File: src/rtl/store_buf_if.sv
// Store buffer bus: mem_stage store port, load probe and the sys_mem write port.
// master = mem_stage/sys_mem side, slave = store_buf.
interface store_buf_if #(
    parameter int addr_w = 32
);
    logic              st_valid;
    logic [addr_w-1:0] st_addr;
    logic [31:0]       st_data;
    logic [3:0]        st_mask;
    logic              st_rdy;

    logic [addr_w-1:0] ld_addr;
    logic              ld_valid;
    logic              ld_hit;
    logic [31:0]       ld_data;
    logic              ld_stall;

    logic              wr_valid;
    logic [addr_w-1:0] wr_addr;
    logic [31:0]       wr_data;
    logic [3:0]        wr_mask;
    logic              wr_done;

    logic              empty;

    modport master (
        output st_valid, st_addr, st_data, st_mask, ld_addr, ld_valid, wr_done,
        input  st_rdy, ld_hit, ld_data, ld_stall, wr_valid, wr_addr, wr_data, wr_mask, empty
    );

    modport slave (
        input  st_valid, st_addr, st_data, st_mask, ld_addr, ld_valid, wr_done,
        output st_rdy, ld_hit, ld_data, ld_stall, wr_valid, wr_addr, wr_data, wr_mask, empty
    );
endinterface

File: src/rtl/store_buf.sv
// In-order FIFO store buffer draining to sys_mem, with load probing.
// Optional macro STORE_BUF_FWD_EN enables forwarding of full-word matches.
module store_buf #(
    parameter int depth  = 4,
    parameter int addr_w = 32
) (
    input  logic      clk,
    input  logic      rst,
    input  logic      en,
    store_buf_if.slave bus
);
    localparam int ptr_w = $clog2(depth);
    localparam int cnt_w = ptr_w + 1;

    typedef enum logic [1:0] {IDLE, ISSUE, WAIT} state_t;

    state_t            state;
    state_t            state_nx;
    logic [ptr_w-1:0]  head;
    logic [ptr_w-1:0]  tail;
    logic [cnt_w-1:0]  count;

    logic [addr_w-1:0] ent_addr [depth];
    logic [31:0]       ent_data [depth];
    logic [3:0]        ent_mask [depth];

    logic              push;
    logic              pop;
    logic              match;
    logic [ptr_w-1:0]  match_idx;
    logic [ptr_w-1:0]  idx;
    logic              unused_bits;

    assign unused_bits = ^{bus.st_addr[1:0], bus.ld_addr[1:0]};

    assign bus.st_rdy = (count != cnt_w'(depth));
    assign push       = en & bus.st_valid & bus.st_rdy;
    assign pop        = en & (state == WAIT) & bus.wr_done;

    always_ff @(posedge clk) begin
        if (rst) begin
            state <= IDLE;
        end else begin
            state <= state_nx;
        end
    end

    // wr_done only retires the head while a write is actually outstanding.
    always_comb begin
        state_nx = state;
        if (en) begin
            case (state)
                IDLE:    if (count != '0) state_nx = ISSUE;
                ISSUE:   state_nx = WAIT;
                WAIT:    if (bus.wr_done) state_nx = (count > cnt_w'(1)) ? ISSUE : IDLE;
                default: state_nx = IDLE;
            endcase
        end
    end

    always_ff @(posedge clk) begin
        if (rst) begin
            head  <= '0;
            tail  <= '0;
            count <= '0;
        end else begin
            if (push) tail <= tail + ptr_w'(1);
            if (pop)  head <= head + ptr_w'(1);
            case ({push, pop})
                2'b10:   count <= count + cnt_w'(1);
                2'b01:   count <= count - cnt_w'(1);
                default: count <= count;
            endcase
        end
    end

    always_ff @(posedge clk) begin
        if (push) begin
            ent_addr[tail] <= {bus.st_addr[addr_w-1:2], 2'b00};
            ent_data[tail] <= bus.st_data;
            ent_mask[tail] <= bus.st_mask;
        end
    end

    assign bus.wr_valid = (state == ISSUE);
    assign bus.wr_addr  = ent_addr[head];
    assign bus.wr_data  = ent_data[head];
    assign bus.wr_mask  = ent_mask[head];
    assign bus.empty    = (count == '0) && (state == IDLE);

    // Walk oldest to youngest so the last hit found is the youngest store.
    always_comb begin
        match     = 1'b0;
        match_idx = '0;
        idx       = '0;
        for (int k = 0; k < depth; k++) begin
            idx = head + ptr_w'(k);
            if ((cnt_w'(k) < count) &&
                (ent_addr[idx][addr_w-1:2] == bus.ld_addr[addr_w-1:2])) begin
                match     = 1'b1;
                match_idx = idx;
            end
        end
    end

`ifdef STORE_BUF_FWD_EN
    logic full_word;
    assign full_word    = (ent_mask[match_idx] == 4'hF);
    assign bus.ld_hit   = bus.ld_valid & match & full_word;
    assign bus.ld_data  = bus.ld_hit ? ent_data[match_idx] : 32'h0;
    assign bus.ld_stall = bus.ld_valid & match & ~full_word;
`else
    logic unused_fwd;
    assign unused_fwd   = ^match_idx;
    assign bus.ld_hit   = 1'b0;
    assign bus.ld_data  = 32'h0;
    assign bus.ld_stall = bus.ld_valid & match;
`endif
endmodule

File: src/flat_wrapper.sv
// flat-port wrapper written by rule: the top's interface ports become plain ports
module store_buf_flat 
#(
    parameter int depth  = 4,
    parameter int addr_w = 32
)
  (clk, rst, en, bus_st_valid, bus_st_addr, bus_st_data, bus_st_mask, bus_ld_addr, bus_ld_valid, bus_wr_done, bus_st_rdy, bus_ld_hit, bus_ld_data, bus_ld_stall, bus_wr_valid, bus_wr_addr, bus_wr_data, bus_wr_mask, bus_empty);
  store_buf_if #(.addr_w(addr_w)) bus_i ();
  input  logic clk;
  input  logic rst;
  input  logic en;
  input wire logic [$bits(bus_i.st_valid)-1:0] bus_st_valid;
  input wire logic [$bits(bus_i.st_addr)-1:0] bus_st_addr;
  input wire logic [$bits(bus_i.st_data)-1:0] bus_st_data;
  input wire logic [$bits(bus_i.st_mask)-1:0] bus_st_mask;
  input wire logic [$bits(bus_i.ld_addr)-1:0] bus_ld_addr;
  input wire logic [$bits(bus_i.ld_valid)-1:0] bus_ld_valid;
  input wire logic [$bits(bus_i.wr_done)-1:0] bus_wr_done;
  output wire logic [$bits(bus_i.st_rdy)-1:0] bus_st_rdy;
  output wire logic [$bits(bus_i.ld_hit)-1:0] bus_ld_hit;
  output wire logic [$bits(bus_i.ld_data)-1:0] bus_ld_data;
  output wire logic [$bits(bus_i.ld_stall)-1:0] bus_ld_stall;
  output wire logic [$bits(bus_i.wr_valid)-1:0] bus_wr_valid;
  output wire logic [$bits(bus_i.wr_addr)-1:0] bus_wr_addr;
  output wire logic [$bits(bus_i.wr_data)-1:0] bus_wr_data;
  output wire logic [$bits(bus_i.wr_mask)-1:0] bus_wr_mask;
  output wire logic [$bits(bus_i.empty)-1:0] bus_empty;
  assign bus_i.st_valid = bus_st_valid;
  assign bus_i.st_addr = bus_st_addr;
  assign bus_i.st_data = bus_st_data;
  assign bus_i.st_mask = bus_st_mask;
  assign bus_i.ld_addr = bus_ld_addr;
  assign bus_i.ld_valid = bus_ld_valid;
  assign bus_i.wr_done = bus_wr_done;
  assign bus_st_rdy = bus_i.st_rdy;
  assign bus_ld_hit = bus_i.ld_hit;
  assign bus_ld_data = bus_i.ld_data;
  assign bus_ld_stall = bus_i.ld_stall;
  assign bus_wr_valid = bus_i.wr_valid;
  assign bus_wr_addr = bus_i.wr_addr;
  assign bus_wr_data = bus_i.wr_data;
  assign bus_wr_mask = bus_i.wr_mask;
  assign bus_empty = bus_i.empty;
  store_buf #(.depth(depth), .addr_w(addr_w)) u_core (.clk(clk), .rst(rst), .en(en), .bus(bus_i));
endmodule
File: config.mk
export PLATFORM = ihp-sg13g2
export DESIGN_NAME = store_buf_flat
export DESIGN_NICKNAME = d
export VERILOG_FILES = /design/src/rtl/store_buf_if.sv /design/src/rtl/store_buf.sv /design/src/flat_wrapper.sv
export SDC_FILE = /design/constraint.sdc
export NUM_CORES = 1
export LEC_CHECK = 0
export CAP_MARGIN = 5
export CORE_MARGIN = 25
export CORE_UTILIZATION = 25
export CTS_CLUSTER_SIZE = 4
export DETAILED_ROUTE_END_ITERATION = 8
export DONT_BUFFER_PORTS = 1
export GPL_TIMING_DRIVEN = 0
export PLACE_DENSITY = 0.42
export SLEW_MARGIN = 20
export SYNTH_ARGS = -nofsm -noshare
export SYNTH_HDL_FRONTEND = slang
export SYNTH_SLANG_ARGS = --single-unit
File: constraint.sdc
create_clock -name clk -period 1.94 [get_ports clk]
set_input_delay 0.097 -clock clk [delete_from_list [all_inputs] [get_ports clk]]
set_output_delay 0.097 -clock clk [all_outputs]
set_load 0.005 [all_outputs]
* After elaboration in Yosys (flattened, before gate mapping) *
Memories as Yosys holds them, arrays and structs flattened. A register that Yosys moved wholly into a read port is not among the register bits.
Cells that the tools add are included.
W data, S select, Z words.

word-level totals
  register bits after elaboration = 9
  RAM bits = 264
  output and inout bits = 105
  logic and storage cells = 61
  memories = 3

memories
  name             depth  width  rd ports  clocked after Yosys merged registers in  wr ports  line             source
  u_core.ent_data  4      32     1         1                                        1         store_buf.sv:24  logic [31:0] ent_data [depth];
  u_core.ent_addr  4      30     4         1                                        1         store_buf.sv:23  logic [addr_w-1:0] ent_addr [depth];
  u_core.ent_mask  4      4      1         1                                        1         store_buf.sv:25  logic [3:0] ent_mask [depth];

operators by class
  add/sub/neg operators = 6
  magnitude comparators = 5
  eq/ne operators = 11
  mux-type cells = 17
  bitwise operators = 5
  reductions and logical operators = 10

operator list
  cell                   number
  $eq A30 B30 Y1         4
  $mux W2                8
  $mux W1                7
  $lt A1 B3 Y1 const A   2
  $lt A2 B3 Y1 const A   2
  $pmux W2 S3            1
  $pmux W3 S2            1
  $and A1 B1 Y1          5
  $logic_and A1 B1 Y1    5
  $add A2 B1 Y2 const B  2
  $add A2 B2 Y2 const B  2
  $eq A2 B1 Y1 const B   2
  $eq A2 B2 Y1 const B   2
  $add A3 B1 Y3 const B  1
  $gt A3 B1 Y1 const B   1
  $logic_not A3 Y1       1
  $ne A3 B3 Y1 const B   1
  $reduce_and A3 Y1      1
  $reduce_bool A3 Y1     1
  $sub A3 B1 Y3 const B  1
  $logic_not A2 Y1       1
  $ne A2 B1 Y1 const B   1
  $ne A2 B2 Y1 const B   1
  $reduce_bool A2 Y1     1

* Depth between registers and ports, before layout *
Gate-level depths: netlist of the first run.
An unclocked memory read counts as a cell.

  depth in word-level cells = 8
  gate-level depth with buffers = 11
  gate-level depth less buffers = 8

* Worst setup path before layout of the first run *
No wires, ideal clock.

  path kind = reg-to-output
  start point = reg u_core.head[0]
  end point = out bus_ld_stall
  arrival = 1326 ps
  data required time = 1843 ps
  setup slack = 517 ps
  cell stages (with the launch flop) = 11
  cell sequence = dfrbpq_1 -> buf_16 -> buf_16 -> buf_16 -> mux4_1 -> xor2_1 -> nor4_2 -> nand4_1 -> nor4_2 -> a22oi_1 -> a21oi_2

on the way
  longest elaborated chain between the ends = 8
  elaborated cells on any way between the ends = 14
  those cells by class = add/sub: 3; eq/ne: 3; mux: 3; bitwise: 1; reduce/logical: 3; memory: 1

RTL lines
  element                   line                source
  start: declaration        store_buf.sv:19     logic [ptr_w-1:0] head;
  start signal: assignment  store_buf.sv:68     if (pop) head <= head + ptr_w'(1);
  $add A2 B1 Y2             store_buf.sv:97     idx = head + ptr_w'(k);
  $mem_v2 Z4 W30 *          --
  $eq A30 B30 Y1            store_buf.sv:99     (ent_addr[idx][addr_w-1:2] == bus.ld_addr[addr_w-1:2])) begin
  $logic_and A1 B1 Y1       store_buf.sv:98     if ((cnt_w'(k) < count) &&
  $mux W1 (2 in series)     store_buf.sv:98
  $mux W1 *                 store_buf.sv:98
  $and A1 B1 Y1 *           store_buf.sv:117    assign bus.ld_stall = bus.ld_valid & match;
  end: declaration          flat_wrapper.sv:22  output wire logic [$bits(bus_i.ld_stall)-1:0] bus_ld_stall;

Every way passes the cells marked *; elsewhere a longest branch is shown, timed or not.

==> results.tsv, run 1 <==
metric	value	unit
CTS Buf Count	86	
mean post-synth cell area	23.07	um2
PwrDens	566.8	mW/mm2
most common cell in the netlist	mux2_1	
hpwl dp	71850	um
wire per inst	47.55	um
die width	398.3	um
critical path endpoint	bus_ld_stall	
RR Endpoint	u_core.ent_data[1][14]	
synth top area cells	dfrbpq_1 44%, mux2_1 21%, mux4_1 12%	
Peak Freq	0.4028	GHz
starting density of the core	25.36	%
RePlAce Congestion	0.5419	
pin count of the biggest net entering global routing	17	
die height	398.3	um
share of cells above drive strength 1	15.72	%
Initial DRT Pass Iterations	4	
cell taking the most area after synthesis	dfrbpq_1	
post-route ant nets	0	
Top Ports	211	
Max Root-Sink Buffers	3	
critical setup path kind	flop to output pin	
YS warnings	1	
cell leakage power	5.338	uW
setup TNS	-0.5427	ns
fin crit period	2.483	ns
status	complete, but fails checks	
reg2reg setup slack	0.12	ns
Synth top cells by count	351 x mux2_1, 275 x dfrbpq_1, 107 x buf_1, 95 x mux4_1, 84 x xnor2_1	
initial DRC count	623	
RSZ-0062 raised after global routing	yes	
crit path launch type	flop	
Ant. Diodes	0	
sequential fraction of the synthesis area	44.43	%
Mapped Cells	1314	
area share of the largest cell type after synthesis	44.43	%
Place WS	-1.749	ns
port bufs	0	
CP endpoint kind	output pin	
Placeable Area	0.1195	mm2
fin crit share	128.0	%
VDD IR-drop max	8.301	mV
Max Transition Viols Final	0	
Hold Path Class	primary input to flop	
initial antenna violation count	2	
CTS H-Tree Depth	4	
final hold vios	0	
FF-to-FF path depth	14	
Global Route Usage Sum	7.280	%
Tap Cells	0	
die area	0.1586	mm2
Worst Path Required	1.84	ns
TritonCTS clock tree	done	
CP Max Fanout	8	
final setup vio count	1	
clk root buf	buf_16	
Max-Cap Viols	0	
clk_skew	0.01070	ns
post-synth cell types	42	
failing checks	fanout limit, setup timing	
Main synth FF type	dfrbpq_1	
startpoint of the worst register-to-register path	u_core.count[0]	
Synth Register Bits	275	
area delta synth->final	30.31	%
vias in the first global route	12560	
Clock Sinks	275	
Via density	6.237	
CTS clk-pin slew, worst paths	0.02	ns
max-fanout violation count	1	
FP Rows	91	
Overflow after GRT	0	
vias	11700	
# DRC	0	
cell area after synthesis	0.03032	mm2
global-route wire length before repair	121800	um
crit path DAT	2.39	ns
DRT Wirelength	89200	um
Max-Slew Margin vs Limit	87.25	%
Clk Latency, worst-skew pair	0.34	ns
worst-margin pin slew	0.3197	ns
final setup margin	-0.5427	ns
nets	1972	
[worst max-delay path, stage by stage, from the launching register on]
cell      delay (ns)
dfrbpq_1        0.16
buf_2           0.09
buf_8           0.10
buf_2           0.28
mux4_1          0.40
xor2_1          0.16
nor4_2          0.27
nand2_1         0.17
nor3_1          0.14
a22oi_1         0.18
a21oi_2         0.11
[layout make-up]
cell class	instances	area, um2
Clock inverter	1	5.443
Tie cell	310	2250
Fill cell	7503	80030
Inverter	44	264.9
Clock buffer	97	4400
Multi-Input combinational cell	809	14280
Timing Repair Buffer	156	2451
Sequential cell	275	13470
Buffer	184	2380
[kinds of logic after synthesis]
family / after synthesis / share of synthesized area (%)
AO/OA/AOI/OAI: 90 / 3.037
AND/OR/NAND/NOR: 155 / 4.985
other: 2 / 0.04787
multiplexers: 461 / 33.93
buffers and inverters: 228 / 8.635
XOR/XNOR: 103 / 4.931
flip-flops: 275 / 44.43
[sequential cells by signal (all words and copies together) (netlist names), named ones only]
name             count
u_core.ent_mask     16
u_core.tail          2
u_core.count         3
u_core.ent_addr    120
u_core.state         2
u_core.ent_data    128
u_core.head          2
[where the power goes]
group / switching, uW / internal, uW
Sequential: 464 / 9130
Combinational: 1440 / 1570
Clock: 2570 / 7230
Total: 4470 / 17900
[per-stage QoR]
step | util [%] | hold WS (ns) | area (um2) | cells | total power, uW
3_3_place_gp | 27.23 | 0.2302 | 32560 | 1622 | 12410
5_1_grt | 33.05 | 0.03023 | 39510 | 1876 | 23160
2_1_floorplan | - | 0.2261 | 32560 | 1622 | 11550
3_5_place_dp | 27.66 | 0.2297 | 33060 | 1692 | 12470
6_report | 33.05 | 0.06029 | 39510 | 1876 | 22390
4_1_cts | 32.89 | 0.002803 | 39320 | 1871 | 22520
[layout by cell type, fill, tap and decap left out, types with 4 or more instances in the layout]
master / Yosys / final
nor3_1: 12 / 12
tielo: 1 / 35
mux4_1: 95 / 95
buf_8: 31 / 49
nor4_1: 11 / 6
or2_1: 4 / 4
nor4_2: 8 / 13
dlygate4sd3_1: 0 / 70
buf_1: 107 / 122
o21ai_1: 29 / 29
xor2_1: 19 / 19
dfrbpq_1: 275 / 274
mux2_1: 351 / 348
a22oi_1: 27 / 27
xnor2_1: 84 / 84
nand2_1: 17 / 16
and4_1: 4 / 4
buf_16: 10 / 113
mux2_2: 15 / 18
tiehi: 1 / 275
nor2_1: 48 / 48
a221oi_1: 8 / 8
inv_4: 4 / 4
nor2b_1: 9 / 9
inv_1: 38 / 39
buf_2: 24 / 52
and2_1: 6 / 6
nand4_1: 18 / 18
a21oi_1: 23 / 22
buf_4: 12 / 31
[timing repair]
item | 4_1_cts | 5_1_grt
hold endpoints to repair | 267 | 0
gates resized for setup | 110 | 31
pin swaps | 14 | 15
setup endpoints to repair | 242 | 136
setup buffers | 11 | 5
hold buffers | 70 | 0
[how the worst min path moves through the flow]
stage,cells past startpoint,startpoint,endpoint
finish,3,en,u_core.state[0]
global route,3,en,u_core.state[0]
floorplan,1,bus_st_addr[27],u_core.ent_addr[0][25]
CTS,3,en,u_core.state[0]
global placement,1,bus_st_addr[21],u_core.ent_addr[0][19]
detailed placement,1,bus_st_addr[11],u_core.ent_addr[0][9]
[metal layers]
metal / global-route usage, % / vias up / routed length (um)
Metal5: 0.07036 / - / 332
Metal4: 0.06559 / 12 / 1941
Metal3: 12.82 / 255 / 42960
Metal2: 16.46 / 5566 / 43970
Metal1: - / 5867 / -
Power figures use the tool's default switching activity.
==> inputs of run 2 (changes only) <==
--- a/config.mk
+++ b/config.mk
@@ -6,13 +6,15 @@
 export NUM_CORES = 1
 export LEC_CHECK = 0
 export CAP_MARGIN = 5
+export CELL_PAD_IN_SITES_DETAIL_PLACEMENT = 0
+export CELL_PAD_IN_SITES_GLOBAL_PLACEMENT = 1
 export CORE_MARGIN = 25
 export CORE_UTILIZATION = 25
 export CTS_CLUSTER_SIZE = 4
 export DETAILED_ROUTE_END_ITERATION = 8
 export DONT_BUFFER_PORTS = 1
 export GPL_TIMING_DRIVEN = 0
-export PLACE_DENSITY = 0.42
+export PLACE_DENSITY = 0.47
 export SLEW_MARGIN = 20
 export SYNTH_ARGS = -nofsm -noshare
 export SYNTH_HDL_FRONTEND = slang
==> run 2 against run 1 <==
  * The run still ends with fanout limit, setup timing unresolved
  * Register-to-register slack is essentially flat
  * Count of clock-buffer cells in the layout did not move
  * Non-clock buffer count grew 14
  * Clock power barely moved
  * Critical path type unchanged
  * Largest power group unchanged
==> results.tsv, run 2 (same netlist as run 1, synthesis figures left out) <==
metric	value	unit	change
die height	398.3	um	unchanged
Max-Slew Margin vs Limit	83.85	%	-3.4 points
Ant. Diodes	0		unchanged
commonest non-fill, non-tap cell in the layout	mux2_1		
max reg flops	128		unchanged
starting density of the core	25.36	%	unchanged
Reg with most FFs	u_core.ent_data		
post-route ant nets	0		unchanged
final setup vio count	1		unchanged
largest registers	u_core.ent_data: 128 flops, u_core.ent_addr: 120 flops, u_core.ent_mask: 16 flops		
RR Endpoint	u_core.ent_data[0][4]		
internal cell power	17920	uW	about the same
combinational power share	13.4	%	about the same
max-fanout violation count	1		unchanged
area delta synth->final	31.45	%	
Switch Pwr	4486	uW	+0.41%
fin crit period	2.393	ns	-0.09010 ns
fin crit share	123.3	%	-4.6 points
failing checks	fanout limit, setup timing		
initial antenna violation count	3		+1
Place WS	-1.612	ns	+0.1365 ns
Hold Path Class	primary input to flop		
Via density	6.081		-2.5%
Max Root-Sink Buffers	3		unchanged
PwrDens	562.4	mW/mm2	-0.78%
Max-Cap Viols	0		unchanged
wire per inst	48.45	um	+1.9%
startpoint of the worst register-to-register path	u_core.count[0]		
initial DRC count	514		-17%
switch share	20.01	%	+0.064 points
global-route wire length before repair	124400	um	+2.1%
crit path launch type	flop		
critical setup path kind	flop to output pin		
Clock Sinks	275		unchanged
die area	0.1586	mm2	unchanged
Global Route Usage Sum	7.467	%	+0.19 points
final setup margin	-0.4526	ns	+0.09010 ns
final hold vios	0		unchanged
CTS clk-pin slew, worst paths	0.02	ns	about the same
RSZ-0062 raised after global routing	yes		
vias	11490		-1.8%
nets	1986		+0.71%
RePlAce Congestion	0.5309		-2.0%
FP Rows	91		unchanged
crit path DAT	2.30	ns	-0.09 ns
DRT Wirelength	91570	um	+2.7%
most frequent cells in the layout	349 x mux2_1, 275 x tiehi, 274 x dfrbpq_1		
clk root buf	buf_16		
Placeable Area	0.1195	mm2	unchanged
hold_ws	0.09693	ns	+0.03664 ns
die width	398.3	um	unchanged
Top Ports	211		unchanged
CTS H-Tree Depth	4		unchanged
share of cells above drive strength 1	15.82	%	+0.095 points
Tap Cells	0		unchanged
TritonCTS clock tree	done		
cell leakage power	5.313	uW	-0.47%
worst setup path start	u_core.head[0]		
Max Transition Viols Final	0		unchanged
Peak Freq	0.4180	GHz	+3.8%
hpwl dp	73130	um	+1.8%
status	complete, but fails checks		
fin util	33.34	%	+0.29 points
vias in the first global route	12630		+0.50%
VDD IR-drop max	7.658	mV	-7.7%
Initial DRT Pass Iterations	5		+1
reg2reg setup slack	0.11	ns	about the same
CTS Buf Count	86		unchanged
Clk Latency, worst-skew pair	0.35	ns	about the same
clk_skew	0.03086	ns	+0.02016 ns
pin count of the biggest net entering global routing	17		unchanged
CP Max Fanout	5		-3
# DRC	0		unchanged
Flop pwr share	42.8	%	about the same
Worst Path Required	1.84	ns	about the same
FF-to-FF path depth	14		unchanged
port bufs	0		unchanged
clock share of power	43.8	%	about the same
Overflow after GRT	0		unchanged
CP endpoint kind	output pin		
critical path endpoint	bus_ld_stall		
worst-margin pin slew	0.4051	ns	+0.08534 ns
## run 2: layout make-up
| class | instances | area [um2] |
|---|---|---|
| fillers | 7554 | 79680 |
| multi-input cells | 809 | 14280 |
| flip-flops and latches | 275 | 13470 |
| clock buffers | 97 | 4400 |
| repair buffers | 172 | 2743 |
| plain buffers | 182 | 2440 |
| tie cells | 310 | 2250 |
| inverters | 44 | 264.9 |
| clock inverters | 1 | 5.443 |
## run 2: worst min-delay path by stage
stage	from	endpoint	slack, ns	cells past startpoint
2_1_floorplan	bus_st_addr[27]	u_core.ent_addr[0][25]	0.23	1
3_3_place_gp	bus_st_addr[9]	u_core.ent_addr[0][7]	0.23	1
3_5_place_dp	bus_st_data[10]	u_core.ent_data[0][10]	0.23	1
4_1_cts	bus_st_valid	u_core.count[2]	0.02	5
5_1_grt	bus_st_valid	u_core.count[2]	0.07	5
6_report	bus_st_valid	u_core.count[2]	0.1	5
## run 2: per-layer routing
metal	routed length (um)	global-route usage, %	part of all wire (%)	vias to the layer above
Metal5	81	0	0.088	-
Metal4	1521	0.1600	1.7	9
Metal3	44600	13.18	49	173
Metal2	45360	16.84	50	5424
Metal1	-	-	-	5887
## run 2: repair_timing
item	CTS	global route
pin swaps	22	19
setup buffers	27	4
hold buffers	71	0
setup endpoints to repair	225	70
resized for setup	134	25
endpoints found under the hold margin	268	0
## run 2: critical path: stages, from the launching register on
cell	delay [ns]
dfrbpq_2	0.20
buf_16	0.09
buf_16	0.08
buf_16	0.06
buf_16	0.06
buf_16	0.07
mux4_1	0.26
xnor2_1	0.18
nor4_2	0.19
nand4_1	0.26
nor4_2	0.18
a22oi_1	0.22
a21oi_2	0.11
## run 2: through the flow
step,total power [uW],TNS [ns],std cells,instance area (um2)
final,22410,-0.4526,1890,39860
after global routing,23190,-0.5954,1890,39860
after CTS,22560,-0.5329,1887,39720
after detailed placement,12480,-78.56,1692,33060
after global placement,12440,-0.1752,1622,32560
after floorplan,11550,0,1622,32560
## run 2: power groups by stage
stage	registers, uW	clock network [uW]	logic (uW)
after global placement	9620	0	2820
after CTS	9590	9940	3030
after global routing	9680	10200	3280
after floorplan	9440	0	2110
after detailed placement	9640	0	2840
final	9590	9810	3010
